## config.mk

```make
export PLATFORM = ihp-sg13g2
export DESIGN_NAME = alu_arbiter
export DESIGN_NICKNAME = d
export VERILOG_FILES = /design/src/rtl/alu_arbiter.sv
export SDC_FILE = /design/constraint.sdc
export NUM_CORES = 1
export LEC_CHECK = 0
export ABC_AREA = 1
export BUFFER_PORTS_ARGS = -buffer_cell sg13g2_buf_2
export CORE_UTILIZATION = 28
export DETAILED_ROUTE_END_ITERATION = 10
export PLACE_DENSITY = 0.93
export SETUP_SLACK_MARGIN = 0.05
export SKIP_LAST_GASP = 1
export SLEW_MARGIN = 30
export SYNTH_ARGS = -nofsm -noshare
export SYNTH_HDL_FRONTEND = slang
export SYNTH_SLANG_ARGS = --single-unit
export TNS_END_PERCENT = 30
```

## constraint.sdc

```tcl
create_clock -name clk_i -period 1.75 [get_ports clk_i]
set_clock_uncertainty 0.1 [all_clocks]
set_input_delay 0.175 -clock clk_i [delete_from_list [all_inputs] [get_ports clk_i]]
set_output_delay 0.175 -clock clk_i [all_outputs]
set_load 0.03 [all_outputs]
```

## src/rtl/alu_arbiter.sv

```systemverilog
// alu_arbiter: shares one rv32i ALU between two requesters.
// Optional round-robin arbitration via `ALU_ARB_RR_EN (default: fixed priority, req0 first).
// Ports:
//   clk_i, reset_i (async, active-high)
//   req0_* / req1_* : valid/ready request side (opcode, cmp opcode, operands)
//   rsp0_* / rsp1_* : valid/ready response side; shared rsp_result_o/rsp_cmp_o
//   alu_*           : operand/opcode/clock-enable to the ALU, registered result back
module alu_arbiter #(
  parameter int C_XLEN    = 32,
  parameter int C_ALUOP_W = 4
) (
  input  logic                 clk_i,
  input  logic                 reset_i,

  input  logic                 req0_valid_i,
  output logic                 req0_ready_o,
  input  logic [C_ALUOP_W-1:0] req0_opcode_i,
  input  logic [2:0]           req0_cmp_opcode_i,
  input  logic [C_XLEN-1:0]    req0_left_i,
  input  logic [C_XLEN-1:0]    req0_right_i,

  input  logic                 req1_valid_i,
  output logic                 req1_ready_o,
  input  logic [C_ALUOP_W-1:0] req1_opcode_i,
  input  logic [2:0]           req1_cmp_opcode_i,
  input  logic [C_XLEN-1:0]    req1_left_i,
  input  logic [C_XLEN-1:0]    req1_right_i,

  output logic                 rsp0_valid_o,
  input  logic                 rsp0_ready_i,
  output logic                 rsp1_valid_o,
  input  logic                 rsp1_ready_i,
  output logic [C_XLEN-1:0]    rsp_result_o,
  output logic                 rsp_cmp_o,

  output logic                 alu_clk_en_o,
  output logic [C_ALUOP_W-1:0] alu_opcode_o,
  output logic [2:0]           alu_cmp_opcode_o,
  output logic [C_XLEN-1:0]    alu_left_o,
  output logic [C_XLEN-1:0]    alu_right_o,
  output logic [C_XLEN-1:0]    alu_cmp_left_o,
  output logic [C_XLEN-1:0]    alu_cmp_right_o,
  input  logic [C_XLEN-1:0]    alu_result_i,
  input  logic                 alu_cmp_i
);

  logic pend_q, pend_d;
  logic owner_q, owner_d;
  logic last_q, last_d;

  logic rsp_take;
  logic issue_ok;
  logic grant;
  logic fire;

  always_comb begin
    rsp_take = pend_q & (owner_q ? rsp1_ready_i : rsp0_ready_i);
    // A held response occupies the ALU output register, so a new op may
    // only issue when nothing is pending or the pending one leaves now.
    issue_ok = ~pend_q | rsp_take;
`ifdef ALU_ARB_RR_EN
    grant = (req0_valid_i & req1_valid_i) ? ~last_q : ~req0_valid_i;
`else
    grant = ~req0_valid_i;
`endif
    req0_ready_o = ~reset_i & issue_ok & ~grant & req0_valid_i;
    req1_ready_o = ~reset_i & issue_ok &  grant & req1_valid_i;
    fire = req0_ready_o | req1_ready_o;
  end

  always_comb begin
    alu_opcode_o     = req0_opcode_i;
    alu_cmp_opcode_o = req0_cmp_opcode_i;
    alu_left_o       = req0_left_i;
    alu_right_o      = req0_right_i;
    if (grant) begin
      alu_opcode_o     = req1_opcode_i;
      alu_cmp_opcode_o = req1_cmp_opcode_i;
      alu_left_o       = req1_left_i;
      alu_right_o      = req1_right_i;
    end
    alu_cmp_left_o  = alu_left_o;
    alu_cmp_right_o = alu_right_o;
  end

  // The ALU only clocks on an issue, which keeps its result stable
  // while a response is back-pressured.
  assign alu_clk_en_o = fire;

  always_comb begin
    pend_d  = pend_q;
    owner_d = owner_q;
    last_d  = last_q;
    if (fire) begin
      pend_d  = 1'b1;
      owner_d = grant;
      last_d  = grant;
    end else if (rsp_take) begin
      pend_d  = 1'b0;
    end
  end

  always_ff @(posedge clk_i or posedge reset_i) begin
    if (reset_i) begin
      pend_q  <= 1'b0;
      owner_q <= 1'b0;
      last_q  <= 1'b1;
    end else begin
      pend_q  <= pend_d;
      owner_q <= owner_d;
      last_q  <= last_d;
    end
  end

  assign rsp0_valid_o = pend_q & ~owner_q;
  assign rsp1_valid_o = pend_q &  owner_q;
  assign rsp_result_o = alu_result_i;
  assign rsp_cmp_o    = alu_cmp_i;

endmodule
```

==> metrics <==
outcome=finished, final reports clean; # resized after CTS=0; Post-synth top flop=dfrbpq_1; number of CTS-inserted buffers=3; worst slew pin tran=0.217 ns; share of the synthesized area in the top cell type=53.0%; vias per cell=4.59; setup TNS=0 ns; Cells after DPL=392; Fillers=506; wire length per cell=31.5 um; total congestion overflow=0; max-fanout violation count=0; max_slew headroom=91.4%; Post-DRT Antenna Nets=0; Placement Setup Slack=0.480 ns; PD cells=207 nW/um^2; clk sinks=2; vias in the first global route=1970; final setup margin=0.504 ns; Setup crit start kind=input pin; WP data required=1.47 ns; Final #Nets=578; final setup fails=0; layout cell share with drive strength beyond 1=76.2%; cell area after synthesis=2430 um^2; Worst VDD drop=0.00155 V; Yosys cell types=17; core area=8400 um^2; Max Freq=803 MHz; clock latency on the worst-skew pair=0.15 ns; Die Height=128 um; Ports=354; Worst Path Arrival=0.97 ns; post-synthesis sequential area ratio=4.03%; CTS tree=built; hold-fix buffers at CTS=0; # DRC=0; Post-CTS Setup Bufs=0; Leak=294 nW; die width=128 um; Worst Setup End Kind=primary output; Iter 0 DRT Violations=98; tap cells=0; Non-Filler Instances=395; Fin. Hold Viols=0; crit path from=req0_valid_i; final HPWL from detailed placement=11700 um; via count=1814; clock-pin slew on the worst setup and hold paths=0.02 ns; initial core utilization=28.9%; # Max-Cap Violations=0; Layout area overhead=77.3%; Synth Net Count=379; Slew Limit Fails=0; row count=24; Area contributors post-synth=mux2_1, buf_1, buf_8, dfrbpq_1, inv_1; port bufs=287; Post-synth top cells=buf_1, mux2_1, buf_8; Yosys warning total=1; Routed WL=12400 um; Final Cycle Share=71.2%; post-route minimum period=1.25 ns; CTS H-tree depth=1; Synth area leader=mux2_1; most numerous cell in the Yosys netlist=buf_1; GP Congestion=0.617; hold_ws=0.141 ns; Tot GR Track Use=9.25%; RSZ-0062 raised after global routing=false; #FFs+latches synth=2; Cells after Synth=198; initial antenna violation count=0; global-route wire length before repair=16200 um; Inserted Diodes=0; Detailed Routing Iterations Pass 1=4; Crit Path Max Fanout=8; Max Buffers Root-to-Sink=2; FF-to-FF Start=owner_q; Hold Path Class=in2reg; largest net degree at the start of global routing=9; Avg Inst Size Synth=12.3 um^2; clock root cell=buf_4; Hold Startpoint=req1_valid_i; crit path kind=in2out; Die ar.=16400 um^2
[stage by stage]
step | utilization [%] | cell area (um^2) | power (mW)
after global routing | 51.3 | 4310 | 0.941
after detailed placement | 50.8 | 4270 | 0.815
after CTS | 51.3 | 4310 | 0.899
after global placement | 50.8 | 4270 | 0.804
after floorplan | - | 2430 | 0.593
final | 51.3 | 4310 | 0.893
[cells in the final DEF, fill, tap and decap left out, drive strengths merged]
cell | netlist | final
nand2 | 3 | 3
inv | 7 | 7
mux2 | 71 | 71
o21ai | 1 | 1
nor3 | 2 | 2
a21oi | 1 | 1
nand3 | 1 | 1
nor2 | 4 | 4
buf | 105 | 302
nor2b | 1 | 1
dfrbpq | 2 | 2
[critical path: stages]
cell	delay, ns
buf_2	0.13
buf_8	0.11
buf_1	0.19
mux2_1	0.23
buf_2	0.13
[final timing paths]
kind / slack (ns) / depth (start not counted) / endpoint
worst max-delay path: 0.50 / 5 / alu_cmp_right_o[17]
worst min-delay path: 0.14 / 3 / owner_q
worst max register to register: 0.95 / 5 / owner_q
worst min register to register: 0.24 / 2 / owner_q
max in group asynchronous: 1.34 / 2 / pend_q
min in group asynchronous: 0.19 / 2 / owner_q
[sequential cells by signal, indices dropped and copies added, names as in the netlist]
signal   count
owner_q      1
pend_q       1
[routing by layer]
layer | wire length, um | track usage [%]
Metal5 | 0 | 0
Metal4 | 96 | 0.0876
Metal3 | 5460 | 14.0
Metal2 | 6870 | 24.1
[cells by family after synthesis]
kind of cell | synth area share [%]
buf+inv | 37.8
mux | 53.0
compound gates | 0.746
flops | 4.03
simple gates | 4.48
[final cells by class]
class,instances,area [um^2],share of cell area [%]
Clock buffer,3,43.5,1.01
Timing Repair Buffer,299,2710,63.0
Inverter,7,39.9,0.926
Sequential cell,2,98.0,2.27
Multi-Input combinational cell,84,1420,32.8
[where the power goes]
group	internal [mW]	switching (mW)	total (mW)
logic	0.308	0.418	0.725
registers	0.0797	0.00735	0.0871
clock network	0.0620	0.0182	0.0803
Power figures use the tool's default switching activity.
